### src/rtl/uart_rx_frame.sv
// RS232 receiver: 2-flop input sync, 3-sample mid-bit majority, start-glitch rejection,
// and a valid/ready output register with parity, framing and overrun reporting.
module uart_rx_frame #(
  parameter int CLKS_PER_BIT = 16,
  parameter int DATA_BITS    = 8,
  parameter int PARITY       = 0,
  parameter int STOP_BITS    = 1
) (
  input  logic                 clk,
  input  logic                 rst,
  input  logic                 rx_i,
  output logic [DATA_BITS-1:0] data_o,
  output logic                 valid_o,
  input  logic                 ready_i,
  output logic                 parity_err_o,
  output logic                 frame_err_o,
  output logic                 overrun_o,
  output logic                 busy_o,
  output logic [2:0]           state_o
);

  localparam int HALF = CLKS_PER_BIT / 2;
  localparam int CW   = $clog2(CLKS_PER_BIT);
  localparam int IW   = $clog2(DATA_BITS);

  localparam logic [CW-1:0] CNT_S0  = CW'(HALF - 1);
  localparam logic [CW-1:0] CNT_S1  = CW'(HALF);
  localparam logic [CW-1:0] CNT_MID = CW'(HALF + 1);
  localparam logic [CW-1:0] CNT_END = CW'(CLKS_PER_BIT - 1);
  localparam logic [IW-1:0] IDX_LAST_DATA = IW'(DATA_BITS - 1);
  localparam logic [IW-1:0] IDX_LAST_STOP = IW'(STOP_BITS - 1);

  typedef enum logic [2:0] {
    S_IDLE   = 3'd0,
    S_START  = 3'd1,
    S_DATA   = 3'd2,
    S_PARITY = 3'd3,
    S_STOP   = 3'd4,
    S_DONE   = 3'd5
  } state_t;

  state_t               state_q, state_d;
  logic                 sync1_q, sync2_q, rx_prev_q;
  logic [CW-1:0]        cnt_q, cnt_d;
  logic [IW-1:0]        idx_q, idx_d;
  logic                 s0_q, s0_d, s1_q, s1_d;
  logic [DATA_BITS-1:0] shreg_q, shreg_d;
  logic                 perr_pend_q, perr_pend_d;
  logic                 ferr_pend_q, ferr_pend_d;
  logic [DATA_BITS-1:0] data_q, data_d;
  logic                 valid_q, valid_d;
  logic                 perr_q, perr_d;
  logic                 ferr_q, ferr_d;
  logic                 overrun_q, overrun_d;

  logic rx_s, maj, mid, bit_end, par_calc;

  assign rx_s     = sync2_q;
  assign maj      = (s0_q & s1_q) | (s0_q & rx_s) | (s1_q & rx_s);
  assign mid      = (cnt_q == CNT_MID);
  assign bit_end  = (cnt_q == CNT_END);
  assign par_calc = (^shreg_q) ^ maj;

  always_ff @(posedge clk or negedge rst) begin
    if (!rst) begin
      sync1_q     <= 1'b1;
      sync2_q     <= 1'b1;
      rx_prev_q   <= 1'b1;
      state_q     <= S_IDLE;
      cnt_q       <= '0;
      idx_q       <= '0;
      s0_q        <= 1'b0;
      s1_q        <= 1'b0;
      shreg_q     <= '0;
      perr_pend_q <= 1'b0;
      ferr_pend_q <= 1'b0;
      data_q      <= '0;
      valid_q     <= 1'b0;
      perr_q      <= 1'b0;
      ferr_q      <= 1'b0;
      overrun_q   <= 1'b0;
    end else begin
      sync1_q     <= rx_i;
      sync2_q     <= sync1_q;
      rx_prev_q   <= rx_s;
      state_q     <= state_d;
      cnt_q       <= cnt_d;
      idx_q       <= idx_d;
      s0_q        <= s0_d;
      s1_q        <= s1_d;
      shreg_q     <= shreg_d;
      perr_pend_q <= perr_pend_d;
      ferr_pend_q <= ferr_pend_d;
      data_q      <= data_d;
      valid_q     <= valid_d;
      perr_q      <= perr_d;
      ferr_q      <= ferr_d;
      overrun_q   <= overrun_d;
    end
  end

  always_comb begin
    state_d     = state_q;
    cnt_d       = bit_end ? '0 : cnt_q + 1'b1;
    idx_d       = idx_q;
    s0_d        = (cnt_q == CNT_S0) ? rx_s : s0_q;
    s1_d        = (cnt_q == CNT_S1) ? rx_s : s1_q;
    shreg_d     = shreg_q;
    perr_pend_d = perr_pend_q;
    ferr_pend_d = ferr_pend_q;
    data_d      = data_q;
    valid_d     = valid_q & ~ready_i;
    perr_d      = perr_q;
    ferr_d      = ferr_q;
    overrun_d   = 1'b0;

    case (state_q)
      S_IDLE: begin
        cnt_d = '0;
        idx_d = '0;
        if (rx_prev_q && !rx_s) begin
          state_d     = S_START;
          perr_pend_d = 1'b0;
          ferr_pend_d = 1'b0;
        end
      end
      S_START: begin
        if (mid && maj) state_d = S_IDLE;
        else if (bit_end) state_d = S_DATA;
      end
      S_DATA: begin
        // LSB arrives first, so each new bit enters at the top and walks down
        if (mid) shreg_d = {maj, shreg_q[DATA_BITS-1:1]};
        if (bit_end) begin
          if (idx_q == IDX_LAST_DATA) begin
            idx_d   = '0;
            state_d = (PARITY != 0) ? S_PARITY : S_STOP;
          end else begin
            idx_d = idx_q + 1'b1;
          end
        end
      end
      S_PARITY: begin
        if (mid) perr_pend_d = (PARITY == 1) ? ~par_calc : par_calc;
        if (bit_end) state_d = S_STOP;
      end
      S_STOP: begin
        if (mid) begin
          if (!maj) ferr_pend_d = 1'b1;
          // Leave early on the last stop bit so a following start edge is never missed
          if (idx_q == IDX_LAST_STOP) state_d = S_DONE;
        end
        if (bit_end) idx_d = idx_q + 1'b1;
      end
      S_DONE: begin
        state_d = S_IDLE;
        cnt_d   = '0;
        idx_d   = '0;
        if (!valid_q || ready_i) begin
          data_d  = shreg_q;
          perr_d  = perr_pend_q;
          ferr_d  = ferr_pend_q;
          valid_d = 1'b1;
        end else begin
          overrun_d = 1'b1;
        end
      end
      default: state_d = S_IDLE;
    endcase
  end

  assign data_o       = data_q;
  assign valid_o      = valid_q;
  assign parity_err_o = perr_q;
  assign frame_err_o  = ferr_q;
  assign overrun_o    = overrun_q;
  assign busy_o       = (state_q != S_IDLE);
  assign state_o      = state_q;

endmodule

### config.mk
export PLATFORM = ihp-sg13g2
export DESIGN_NAME = uart_rx_frame
export DESIGN_NICKNAME = d
export VERILOG_FILES = /design/src/rtl/uart_rx_frame.sv
export SDC_FILE = /design/constraint.sdc
export NUM_CORES = 1
export LEC_CHECK = 0
export ABC_CLOCK_PERIOD_IN_PS = 1300
export BUFFER_PORTS_ARGS = -buffer_cell sg13g2_buf_2
export CAP_MARGIN = 0
export CORE_UTILIZATION = 55
export DETAILED_ROUTE_END_ITERATION = 8
export GPL_TIMING_DRIVEN = 0
export PLACE_DENSITY = 0.86
export SETUP_SLACK_MARGIN = 0.3
export SLEW_MARGIN = 0
export SYNTH_ARGS = -nofsm -noshare
export SYNTH_HDL_FRONTEND = slang
export SYNTH_SLANG_ARGS = --single-unit
export TNS_END_PERCENT = 5
### constraint.sdc
create_clock -name clk -period 1.3 [get_ports clk]
set_input_delay 0.13 -clock clk [delete_from_list [all_inputs] [get_ports clk]]
set_output_delay 0.13 -clock clk [all_outputs]
set_load 0.03 [all_outputs]
## After elaboration in Yosys (flattened, before gate mapping)

Cells that the tools add are included.

| word-level totals | value |
|---|---|
| register bits | 37 |
| input port bits | 4 |
| output and inout bits | 16 |
| word-level logic and storage cells | 90 |

| operators by class | value |
|---|---|
| $add $sub $neg | 2 |
| equal/unequal tests | 20 |
| multiplexer cells | 25 |
| bitwise gates (word level) | 8 |
| reductions and logical operators | 19 |

Operator list:

| cell | number |
|---|---|
| 3-bit two-way mux | 11 |
| 2-bit inequality test (second input constant) | 9 |
| 3-bit case mux with 5 select lines | 1 |
| 4-bit equality test (second input constant) | 3 |
| 3-bit equality test (second input constant) | 3 |
| 3-bit case mux with 3 select lines | 1 |
| 1-bit two-way mux | 8 |
| 4-bit two-way mux | 2 |
| 8-bit XOR reduction | 1 |
| 7-bit AND reduction | 1 |
| 3-bit by 2-bit equality test with 1-bit output (second input constant) | 2 |
| 3-bit zero test | 2 |
| 3-bit AND reduction | 2 |
| 3-bit nonzero test | 2 |
| 4-bit by 1-bit adder with 4-bit output (second input constant) | 1 |
| 1-bit bitwise AND | 4 |
| 4-bit by 3-bit equality test with 1-bit output (second input constant) | 1 |
| 1-bit case mux with 2 select lines | 2 |
| 2-bit AND reduction | 2 |
| 4-bit AND reduction | 1 |
| 2-bit nonzero test | 2 |
| 3-bit by 1-bit adder with 3-bit output (second input constant) | 1 |
| 3-bit by 1-bit equality test with 1-bit output (second input constant) | 1 |
| 3-bit inequality test (second input constant) | 1 |
| other kinds (7) | 10 |

## Logic depth before layout (Yosys ltp)

Gate-level depths: netlist (run 1).

| logic depth | value |
|---|---|
| word-level depth | 6 |
| gate-level depth with buffers | 6 |
| depth with buffers taken out | 5 |

## Worst setup path after synthesis (run 1)

No wires, ideal clock.

| timing path | value |
|---|---|
| path kind | reg-to-reg |
| start point | register state_q[1], in the netlist state_o[1] |
| end point | register perr_pend_q |
| library setup time | 0.122 ns |
| data arrival time | 0.897 ns |
| data required time | 1.178 ns |
| slack | 0.281 ns |
| cell stages (with the launch flop) | 7 |
| path buffers | 1 |
| clock period less this slack | 1.019 ns |
| cell sequence | dfrbpq_1 buf_8 nor2_1 nand2_2 o21ai_1 nand2b_1 o21ai_1 |

| on the way | value |
|---|---|
| word-level cells in the longest chain between the ends | 3 |
| elaborated cells on any way between the ends | 7 |
| classes of those cells | eq/ne: 3; mux: 1; reduce/logical: 3 |

Ends and longest elaborated chain:

| item | line | source |
|---|---|---|
| from (decl) | 42 | `state_t state_q, state_d;` |
| from (signal assigned) | 86 | `state_q <= state_d;` |
| 3-bit by 2-bit equality test with 1-bit output or 3-bit zero test (tied branches) | 117 | `case (state_q)` |
| 2-bit inequality test (no source line) or 2-bit nonzero test (tied branches) | - |  |
| 3-bit AND reduction (no source line) | - |  |
| to (signal assigned) | 92 | `perr_pend_q <= perr_pend_d;` |
| to (decl) | 48 | `logic perr_pend_q, perr_pend_d;` |

Parallel ways exist; a longest one is shown, timed or not.
A chain may end at the register's enable or synchronous reset.

## Worst setup path after layout (run 1)

| timing path | value |
|---|---|
| start point | register state_q[0], in the netlist state_o[0] |
| end point | register data_q[3], in the netlist data_o[3] |

| on the way | value |
|---|---|
| word-level cells in the longest chain between the ends | 2 |

Ends and longest elaborated chain:

| item | line | source |
|---|---|---|
| 3-bit equality test | 117 |  |
| 2-bit AND reduction (no source line) | - |  |
| to (signal assigned) | 94 | `data_q <= data_d;` |
| to (decl) | 50 | `logic [DATA_BITS-1:0] data_q, data_d;` |

Every way passes these cells.

==> metrics.cfg, run 1 <==
[floorplan]
coreArea_um2=5450
die_h_um=111
initial_core_util_pct=58.9
ios=20
tap_cells=0
fp.dieArea_um2=12400
num_rows=19
die_w_um=111

[final_layout]
drive_gt1_share_pct=24.6
fin_area_um2=3790
nNetsFinal=214
antennaDiodeCount=0
most-common-layout-cells=dfrbpq_1 (34), buf_2 (23), mux2_1 (18)
layout_commonest_cell=dfrbpq_1
syn_to_final_growth_pct=18.2
final_util_pct=69.6

[global_route]
track_usage_pct=6.11
grt_max_degree=9
grt_pass1_vias=1312
antenna_found_initial=0
grt_pass1_wl_um=8270
gr-total-overflow=0

[drt]
top_layer_used=Metal4
vias_per_cell=6.09
drc=0
wl_metal2_um=2860
wl_per_cell_um=23.6
antenna_left=0
routed_wl_um=4990
dr.first_iter.drc_count=75
dr_total_vias=1284
dr_wl_metal4_um=158
firstDrtPassIters=4
dr_wl_metal3_um=1970

[status]
status=finished clean

[clocking]
clkTransAtPathRegs_ps=40
h-tree-depth=3
clkLatencyLatePin_ps=220
cts_tree=built
cts_root_buf=buf_4
clkSinkCount=37
cts_buffer_depth=2
cts_inserted_buffers=9

[yosys]
yosys.cell_types.count=26
syn_avg_cell_area_um2=20.2
ys_warn_count=1
syn-num-nets=163
syn_inst=159
ys_seq_area_share_pct=56.5
syn_area_um2=3210
synth_seq_cells=37

[place]
io_buffer_count=19
placed_cell_area_um2=3460
place_hpwl_um=3600
gp_congestion=0.454

[sta]
setup_viol=0
maxSlewHeadroom_pct=88.2
fin_crit_sh_pct=79.5
tns_ps=0
slew_violations=0
tightestPinTransition_ps=297
min_period_ps=1030
fin_worst_skew_ps=5.80
finalHoldViolCount=0
rsz0062_at_grt=true
drv_fanout=0
max_freq_mhz=967
whs_ps=143

[hold_path]
whs_path_depth=3
min_path_type=in2reg

[critical_path]
worstPathMaxFanout=8
cp_data_arrival_time_ps=1140
worstSetupStartpointType=register
worst-setup-path-type=reg2reg
crit_path_end_kind=register
reg2reg_depth=8
cp.required_ps=1400

[pwr]
p_leak_uw=0.132
vdd_ir_drop_max_mv=5.24
power_density_nw_per_um2=778

[run]
max_cap_viol_count=0

[worst paths after layout]
check                            from         end  slack, ps
min reg2reg                   sync1_q        rx_s        200
max in group asynchronous         rst        rx_s        670
max reg2reg                state_o[0]   data_o[3]        270
max                        state_o[0]   data_o[3]        270
min                           ready_i   overrun_o        140
min in group asynchronous         rst  shreg_q[4]        220
[cell type report]
class	instances	area (µm²)
Sequential cell	37	1820
Multi-Input combinational cell	106	1220
Timing Repair Buffer	40	428
Buffer	7	127
Clock buffer	9	131
Fill cell	238	1650
Inverter	9	49.0
Clock inverter	3	16.3
[sequential cells by signal, summed over array words and instances, names as in the netlist]
| register | flops |
|---|---|
| cnt_q | 4 |
| data_o | 8 |
| ferr_pend_q | 1 |
| frame_err_o | 1 |
| idx_q | 3 |
| overrun_o | 1 |
| parity_err_o | 1 |
| perr_pend_q | 1 |
| rx_prev_q | 1 |
| rx_s | 1 |
| s0_q | 1 |
| s1_q | 1 |
| shreg_q | 8 |
| state_o | 3 |
| sync1_q | 1 |
| valid_o | 1 |
[cell usage after synthesis (all sizes together)]
master / count / area [µm²]
a21o: 2 / 25.4
a21oi: 5 / 45.4
a22oi: 2 / 21.7
and3: 2 / 25.4
and4: 1 / 14.5
buf: 7 / 127
dfrbpq: 37 / 1810
inv: 9 / 49.0
mux2: 18 / 327
nand2: 7 / 61.7
nand2b: 4 / 36.3
nand3: 8 / 72.6
nand3b: 2 / 25.4
nand4: 2 / 21.8
nor2: 16 / 116
nor2b: 4 / 47.2
nor3: 5 / 52.6
nor4: 4 / 43.5
o21ai: 12 / 109
xnor2: 11 / 160
xor2: 1 / 14.5
[power breakdown]
group / switching (µW) / internal, µW / total [µW]
Clock: 258 / 260 / 518
Sequential: 95.0 / 1720 / 1810
Combinational: 300 / 319 / 619
[routing by layer]
metal	vias up	global-route usage (%)
Metal1	680	-
Metal5	-	0
Metal4	0	0
Metal3	41	8.53
Metal2	563	17.0
[logic make-up after synthesis]
group / share of synthesized area (%)
buf+inv: 5.49
compound gates: 6.28
xor+xnor: 5.43
mux: 10.2
simple gates: 16.1
flops: 56.5
[worst max-delay path, stage by stage, from the launching register on]
cell and delay, ps:
dfrbpq_2 200, buf_8 80, buf_16 60, nor2b_2 110, nand2_2 70, nor2b_2 70, buf_8 90, buf_16 70
mux2_1 150
[through the flow]
stage | instances | setup WS (ps) | power, µW
floorplan | 159 | 299 | 2180
global placement | 178 | 322 | 2280
detailed placement | 189 | -113 | 2320
CTS | 208 | 274 | 2910
global route | 211 | 215 | 3080
finish | 211 | 266 | 2950
[what timing repair did]
| item | CTS | global route |
|---|---|---|
| endpoints found under the hold margin | 0 | 1 |
| gates resized for setup | 14 | 2 |
| pin swaps | 3 | 0 |
| hold buffers | 0 | 1 |
| endpoints found under the setup margin | 26 | 24 |
| setup buffers | 7 | 2 |
Note: power is estimated with default switching activity, not from simulation.
==> run 2, diff against run 1 <==
--- a/config.mk
+++ b/config.mk
@@ -5,7 +5,7 @@
 export SDC_FILE = /design/constraint.sdc
 export NUM_CORES = 1
 export LEC_CHECK = 0
-export ABC_CLOCK_PERIOD_IN_PS = 1300
+export ABC_CLOCK_PERIOD_IN_PS = 1000
 export BUFFER_PORTS_ARGS = -buffer_cell sg13g2_buf_2
 export CAP_MARGIN = 0
 export CORE_UTILIZATION = 55
==> constraint.sdc (replaced) <==
create_clock -name clk -period 1 [get_ports clk]
set_input_delay 0.1 -clock clk [delete_from_list [all_inputs] [get_ports clk]]
set_output_delay 0.1 -clock clk [all_outputs]
set_load 0.03 [all_outputs]
==> run 2 against run 1 <==
Compared with the run above:
- the run now ends with setup timing unresolved
- core utilization increased by 3.5 points
- largest cell class unchanged
- sequential power increased by 31%
- clock skew about the same
- die area unchanged
- sequential share of layout area decreased by 1.9 points
- fmax increased by 2.1%
- first-iteration DRC count increased by 49%
- worst hold slack got worse by 22 ps
- register-to-register slack got worse by 280 ps
- count of clock-buffer cells in the layout increased by 4
- cell count increased by 4.7%
- critical path depth decreased by 3
==> metrics.cfg, run 2 (synthesis gave the netlist of run 1 again) <==
[final_layout]
most-common-layout-cells=dfrbpq_1 (26), buf_2 (23), buf_1 (21)  ; was dfrbpq_1 (34), buf_2 (23), mux2_1 (18)
syn_to_final_growth_pct=24.2  ; was 18.2%
antennaDiodeCount=0  ; unchanged
num-fill-cells=217  ; was 238
drive_gt1_share_pct=30.8  ; was 24.6%
nNetsFinal=220  ; was 214
layout_commonest_cell=dfrbpq_1  ; unchanged

[global_route]
antenna_found_initial=0  ; unchanged
grt_pass1_wl_um=9090  ; was 8270 µm
gr-total-overflow=0  ; unchanged
grt_max_degree=9  ; unchanged
track_usage_pct=6.77  ; was 6.11%
grt_pass1_vias=1404  ; was 1312

[critical_path]
cp_top_family=XOR/XNOR gates  ; was buffers and inverters
max_stage_delay_ps=210  ; was 200 ps
cp.required_ps=1090  ; was 1400 ps
crit_buf_inv=0  ; was 4
worstPathMaxFanout=4  ; was 8
cp_data_arrival_time_ps=1100  ; was 1140 ps
r2r-start=shreg_q[6]  ; was state_o[0]
crit_path_end_kind=register  ; unchanged
cp_common_cell=xnor2_1
cp_cell_sequence=xnor2_1 > xnor2_1 > xnor2_1 > xnor2_1 > o21ai_1  ; was buf_8 > buf_16 > nor2b_2 > nand2_2 > nor2b_2 > buf_8 > buf_16 > mux2_1
rrSetupSlack_ps=-10  ; was 270 ps
worstSetupStartpointType=register  ; unchanged
reg2reg_depth=5  ; was 8
worst-setup-path-type=reg2reg  ; unchanged
critPathSlowestCell=dfrbpq_2  ; unchanged
r2r_end=perr_pend_q  ; was data_o[3]

[status]
status=finished, violations left  ; was finished clean
violations=setup timing

[sta]
drv_fanout=0  ; unchanged
maxSlewHeadroom_pct=90.5  ; was 88.2%
setup_viol=11  ; was 0
min_period_ps=1010  ; was 1030 ps
tightestPinTransition_ps=237  ; was 297 ps
fin_crit_sh_pct=101  ; was 79.5%
slew_violations=0  ; unchanged
fin_worst_skew_ps=5.83  ; was 5.80 ps
rsz0062_at_grt=true  ; unchanged
finalHoldViolCount=0  ; unchanged
max_freq_mhz=988  ; was 967 MHz
setup_slack_ps=-12.4  ; was 266 ps

[drt]
dr.first_iter.drc_count=112  ; was 75
routed_wl_um=5720  ; was 4990 µm
firstDrtPassIters=4  ; unchanged
antenna_left=0  ; unchanged
dr_wl_metal4_um=234  ; was 158 µm
vias_per_cell=6.35  ; was 6.09
wl_metal2_um=3230  ; was 2860 µm
dr_total_vias=1404  ; was 1284
dr_wl_metal3_um=2240  ; was 1970 µm
wl_per_cell_um=25.9  ; was 23.6 µm
drc=0  ; unchanged
top_layer_used=Metal5  ; was Metal4

[pwr]
p_total_uw=4030  ; was 2950 µW
power_density_nw_per_um2=1010  ; was 778 nW/µm²
switching_share_pct=22.9  ; was 22.1%
p_int_uw=3110  ; was 2300 µW
vdd_ir_drop_max_mv=4.99  ; was 5.24 mV
seqPwrFrac_pct=58.8  ; was 61.5%
p_switching_uw=924  ; was 653 µW
p_leak_uw=0.126  ; was 0.132 µW
clockPowerShare_pct=18.6  ; was 17.6%
combPwrFrac_pct=22.7  ; was 21.0%

[hold_path]
holdPathEnd=overrun_o  ; unchanged
min_path_type=in2reg  ; unchanged
whs_path_depth=3  ; unchanged
hold_start=ready_i  ; unchanged

[floorplan]
die_w_um=111  ; unchanged
coreArea_um2=5450  ; unchanged
initial_core_util_pct=58.9  ; unchanged
num_rows=19  ; unchanged
fp.dieArea_um2=12400  ; unchanged
ios=20  ; unchanged
tap_cells=0  ; unchanged
die_h_um=111  ; unchanged

[place]
place_ws_ps=-359  ; was -113 ps
gp_congestion=0.466  ; was 0.454
place_hpwl_um=3680  ; was 3600 µm
io_buffer_count=19  ; unchanged

[clocking]
cts_tree=built  ; unchanged
cts_root_buf=buf_4  ; unchanged
cts_inserted_buffers=9  ; unchanged
clkLatencyLatePin_ps=230  ; was 220 ps
h-tree-depth=3  ; unchanged
clkTransAtPathRegs_ps=40  ; about the same
cts_buffer_depth=2  ; unchanged
clkSinkCount=37  ; unchanged

[run]
max_cap_viol_count=0  ; unchanged

[run 2: repair_timing]
item / 4_1_cts / 5_1_grt
endpoints found under the setup margin: 35 / 36
setup buffers: 12 / 3
cloned: 0 / 0
pin swaps: 21 / 14
endpoints found under the hold margin: 1 / 0
gates resized for setup: 34 / 5
hold buffers: 1 / 0
[run 2: worst max-delay path by stage]
| stage | start | end | slack (ps) | cells after the start |
|---|---|---|---|---|
| global placement | cnt_q[0] | shreg_q[4] | 20 | 5 |
| finish | shreg_q[6] | perr_pend_q | -10 | 5 |
| detailed placement | state_o[0] | data_o[7] | -360 | 8 |
| floorplan | state_o[0] | data_o[0] | 70 | 6 |
| global route | cnt_q[2] | idx_q[0] | -70 | 6 |
| CTS | state_o[0] | data_o[5] | -6 | 8 |
[run 2: area by class of cell]
cell class	instances	area, µm²	share of cell area [%]
Clock inverter	3	16.3	0.410
Buffer	7	132	3.33
Multi-Input combinational cell	106	1250	31.3
Inverter	9	49.0	1.23
Sequential cell	37	1830	46.0
Clock buffer	13	160	4.01
Timing Repair Buffer	46	546	13.7
[run 2: power groups by stage]
stage / clock (µW) / sequential (µW) / combinational (µW)
after detailed placement: 0 / 2370 / 654
after global routing: 821 / 2390 / 982
after floorplan: 0 / 2380 / 458
after global placement: 0 / 2360 / 609
final: 749 / 2370 / 914
after CTS: 752 / 2370 / 849
[run 2: tightest hold or removal path: stages]
cell,delay (ps)
buf_2,50
nand2b_1,110
nor2_2,50
[run 2: per-layer routing]
metal | track usage (%) | up-vias
Metal1 | - | 694
Metal2 | 19.3 | 653
Metal3 | 8.97 | 55
Metal4 | 0.194 | 2
Metal5 | 0 | -
[run 2: through the flow]
step	hold slack (ps)	utilization [%]	cells	setup TNS [ps]	cell area, µm²
2_1_floorplan	151	-	159	0	3220
3_3_place_gp	185	62.2	178	0	3390
3_5_place_dp	193	63.7	189	-4240	3470
4_1_cts	119	72.4	218	-24.8	3940
5_1_grt	117	73.1	221	-866	3980
6_report	121	73.1	221	-86.9	3980
==> run 3, diff against run 2 <==
--- a/config.mk
+++ b/config.mk
@@ -13,6 +13,7 @@
 export GPL_TIMING_DRIVEN = 0
 export PLACE_DENSITY = 0.86
 export SETUP_SLACK_MARGIN = 0.3
+export SKIP_LAST_GASP = 1
 export SLEW_MARGIN = 0
 export SYNTH_ARGS = -nofsm -noshare
 export SYNTH_HDL_FRONTEND = slang
==> run 3 against run 2 <==
Compared with the run above:
- the run still ends with setup timing unresolved
- combinational power down 13%
- sequential share of layout area up 0.90 points
- flip-flop and latch count unchanged
- global-route usage down 0.46 points
- clock skew about the same
- power down 3.3%
- setup slack better by 2.5 ps
- routed wire length down 7.5%
- core utilization down 1.8 points
- largest cell class unchanged
==> metrics.cfg, run 3 (synthesis gave the netlist of run 1 again) <==
[status]
status=finished, violations left  ; unchanged
violations=setup timing  ; unchanged

[final_layout]
layout_commonest_cell=dfrbpq_1  ; unchanged
final_util_pct=71.3  ; was 73.1%
antennaDiodeCount=0  ; unchanged
nNetsFinal=221  ; was 220
drive_gt1_share_pct=25.2  ; was 30.8%
syn_to_final_growth_pct=21.0  ; was 24.2%
num-fill-cells=229  ; was 217
most-common-layout-cells=dfrbpq_1 (32), buf_1 (25), buf_2 (24)  ; was dfrbpq_1 (26), buf_2 (23), buf_1 (21)

[place]
gp_congestion=0.466  ; unchanged
place_hpwl_um=3680  ; unchanged
io_buffer_count=19  ; unchanged

[critical_path]
worstSetupEndpoint=idx_q[0]  ; was perr_pend_q
r2r_end=idx_q[0]  ; was perr_pend_q
worstPathMaxFanout=7  ; was 4
crit_start=cnt_q[1]  ; was shreg_q[6]
cp.required_ps=1100  ; was 1090 ps
rrSetupSlack_ps=-10  ; about the same
crit_path_end_kind=register  ; unchanged
worst-setup-path-type=reg2reg  ; unchanged
r2r-start=cnt_q[1]  ; was shreg_q[6]
reg2reg_depth=7  ; was 5
cp_data_arrival_time_ps=1110  ; was 1100 ps
worstSetupStartpointType=register  ; unchanged

[floorplan]
fp.dieArea_um2=12400  ; unchanged
tap_cells=0  ; unchanged
die_h_um=111  ; unchanged
die_w_um=111  ; unchanged
ios=20  ; unchanged
coreArea_um2=5450  ; unchanged
initial_core_util_pct=58.9  ; unchanged
num_rows=19  ; unchanged

[drt]
dr.first_iter.drc_count=103  ; was 112
firstDrtPassIters=4  ; unchanged
drc=0  ; unchanged
dr_total_vias=1365  ; was 1404
antenna_left=0  ; unchanged
vias_per_cell=6.15  ; was 6.35
routed_wl_um=5290  ; was 5720 µm
wl_per_cell_um=23.8  ; was 25.9 µm

[clocking]
clkTransAtPathRegs_ps=40  ; about the same
cts_inserted_buffers=9  ; unchanged
cts_tree=built  ; unchanged
cts_root_buf=buf_4  ; unchanged
clkSinkCount=37  ; unchanged
clkLatencyLatePin_ps=220  ; was 230 ps
h-tree-depth=3  ; unchanged
cts_buffer_depth=2  ; unchanged

[run]
max_cap_viol_count=0  ; unchanged

[global_route]
gr-total-overflow=0  ; unchanged
grt_pass1_wl_um=8590  ; was 9090 µm
track_usage_pct=6.31  ; was 6.77%
antenna_found_initial=0  ; unchanged
grt_max_degree=9  ; unchanged
grt_pass1_vias=1368  ; was 1404

[sta]
fin_crit_sh_pct=101  ; about the same
finalHoldViolCount=0  ; unchanged
max_freq_mhz=990  ; was 988 MHz
setup_slack_ps=-9.86  ; was -12.4 ps
fin_worst_skew_ps=5.45  ; was 5.83 ps
maxSlewHeadroom_pct=89.7  ; was 90.5%
rsz0062_at_grt=true  ; unchanged
slew_violations=0  ; unchanged
setup_viol=5  ; was 11
tightestPinTransition_ps=258  ; was 237 ps
min_period_ps=1010  ; about the same
whs_ps=109  ; was 121 ps
drv_fanout=0  ; unchanged

[pwr]
power_density_nw_per_um2=1000  ; was 1010 nW/µm²
p_leak_uw=0.128  ; was 0.126 µW
vdd_ir_drop_max_mv=4.80  ; was 4.99 mV
p_total_uw=3900  ; was 4030 µW

[hold_path]
min_path_type=in2reg  ; unchanged

run 3: changes by cell type in the layout (fill, tap and decap cells not counted), sizes merged:
cell  delta
buf      +1
run 3: stage by stage:
step           TNS [ps]  setup WS, ps  area [µm²]  instances
2_1_floorplan         0          74.3        3220        159
3_5_place_dp      -4240          -359        3470        189
6_report          -21.6         -9.86        3880        222
5_1_grt           -1130         -92.2        3880        222
4_1_cts           -29.4         -5.64        3840        218
3_3_place_gp          0          21.8        3390        178
run 3: what timing repair did:
item,in CTS,in global routing
hold buffers,1,0
resized for setup,14,3
pin swaps,2,2
setup buffers,12,4
endpoints found under the setup margin,35,36
endpoints found under the hold margin,1,0
run 3: critical path, cell delays in order (launching register included):
cell,delay [ps]
dfrbpq_1,260
nand4_1,120
buf_2,120
buf_1,80
o21ai_1,110
inv_1,60
o21ai_1,90
o21ai_1,60
run 3: worst min path at each step:
stage / start / end / slack, ps / cells past startpoint
after floorplan: rx_i / sync1_q / 150 / 1
after detailed placement: sync1_q / rx_s / 190 / 0
after CTS: ready_i / overrun_o / 100 / 3
final: ready_i / overrun_o / 110 / 3
after global routing: ready_i / overrun_o / 100 / 3
after global placement: sync1_q / rx_s / 180 / 0
run 3: where the power goes:
part	internal, µW	switching (µW)	total [µW]
logic	403	393	797
clock network	384	356	739
registers	2240	127	2360
total	3030	876	3900
run 3: cell type report:
type                       instances  area [µm²]  area share, %
buffer                             7         127           3.27
multi-input combinational        106        1240           31.8
inverter                           9        49.0           1.26
timing repair buffer              47         474           12.2
sequential                        37        1820           46.9
clock inverter                     3        16.3          0.421
clock buffer                      13         160           4.11
run 3: per-layer routing:
metal	track usage, %	up-vias	wire length (µm)
Metal3	8.42	35	2190
Metal1	-	701	-
Metal4	0	0	154
Metal5	0	-	0
Metal2	18.1	629	2950
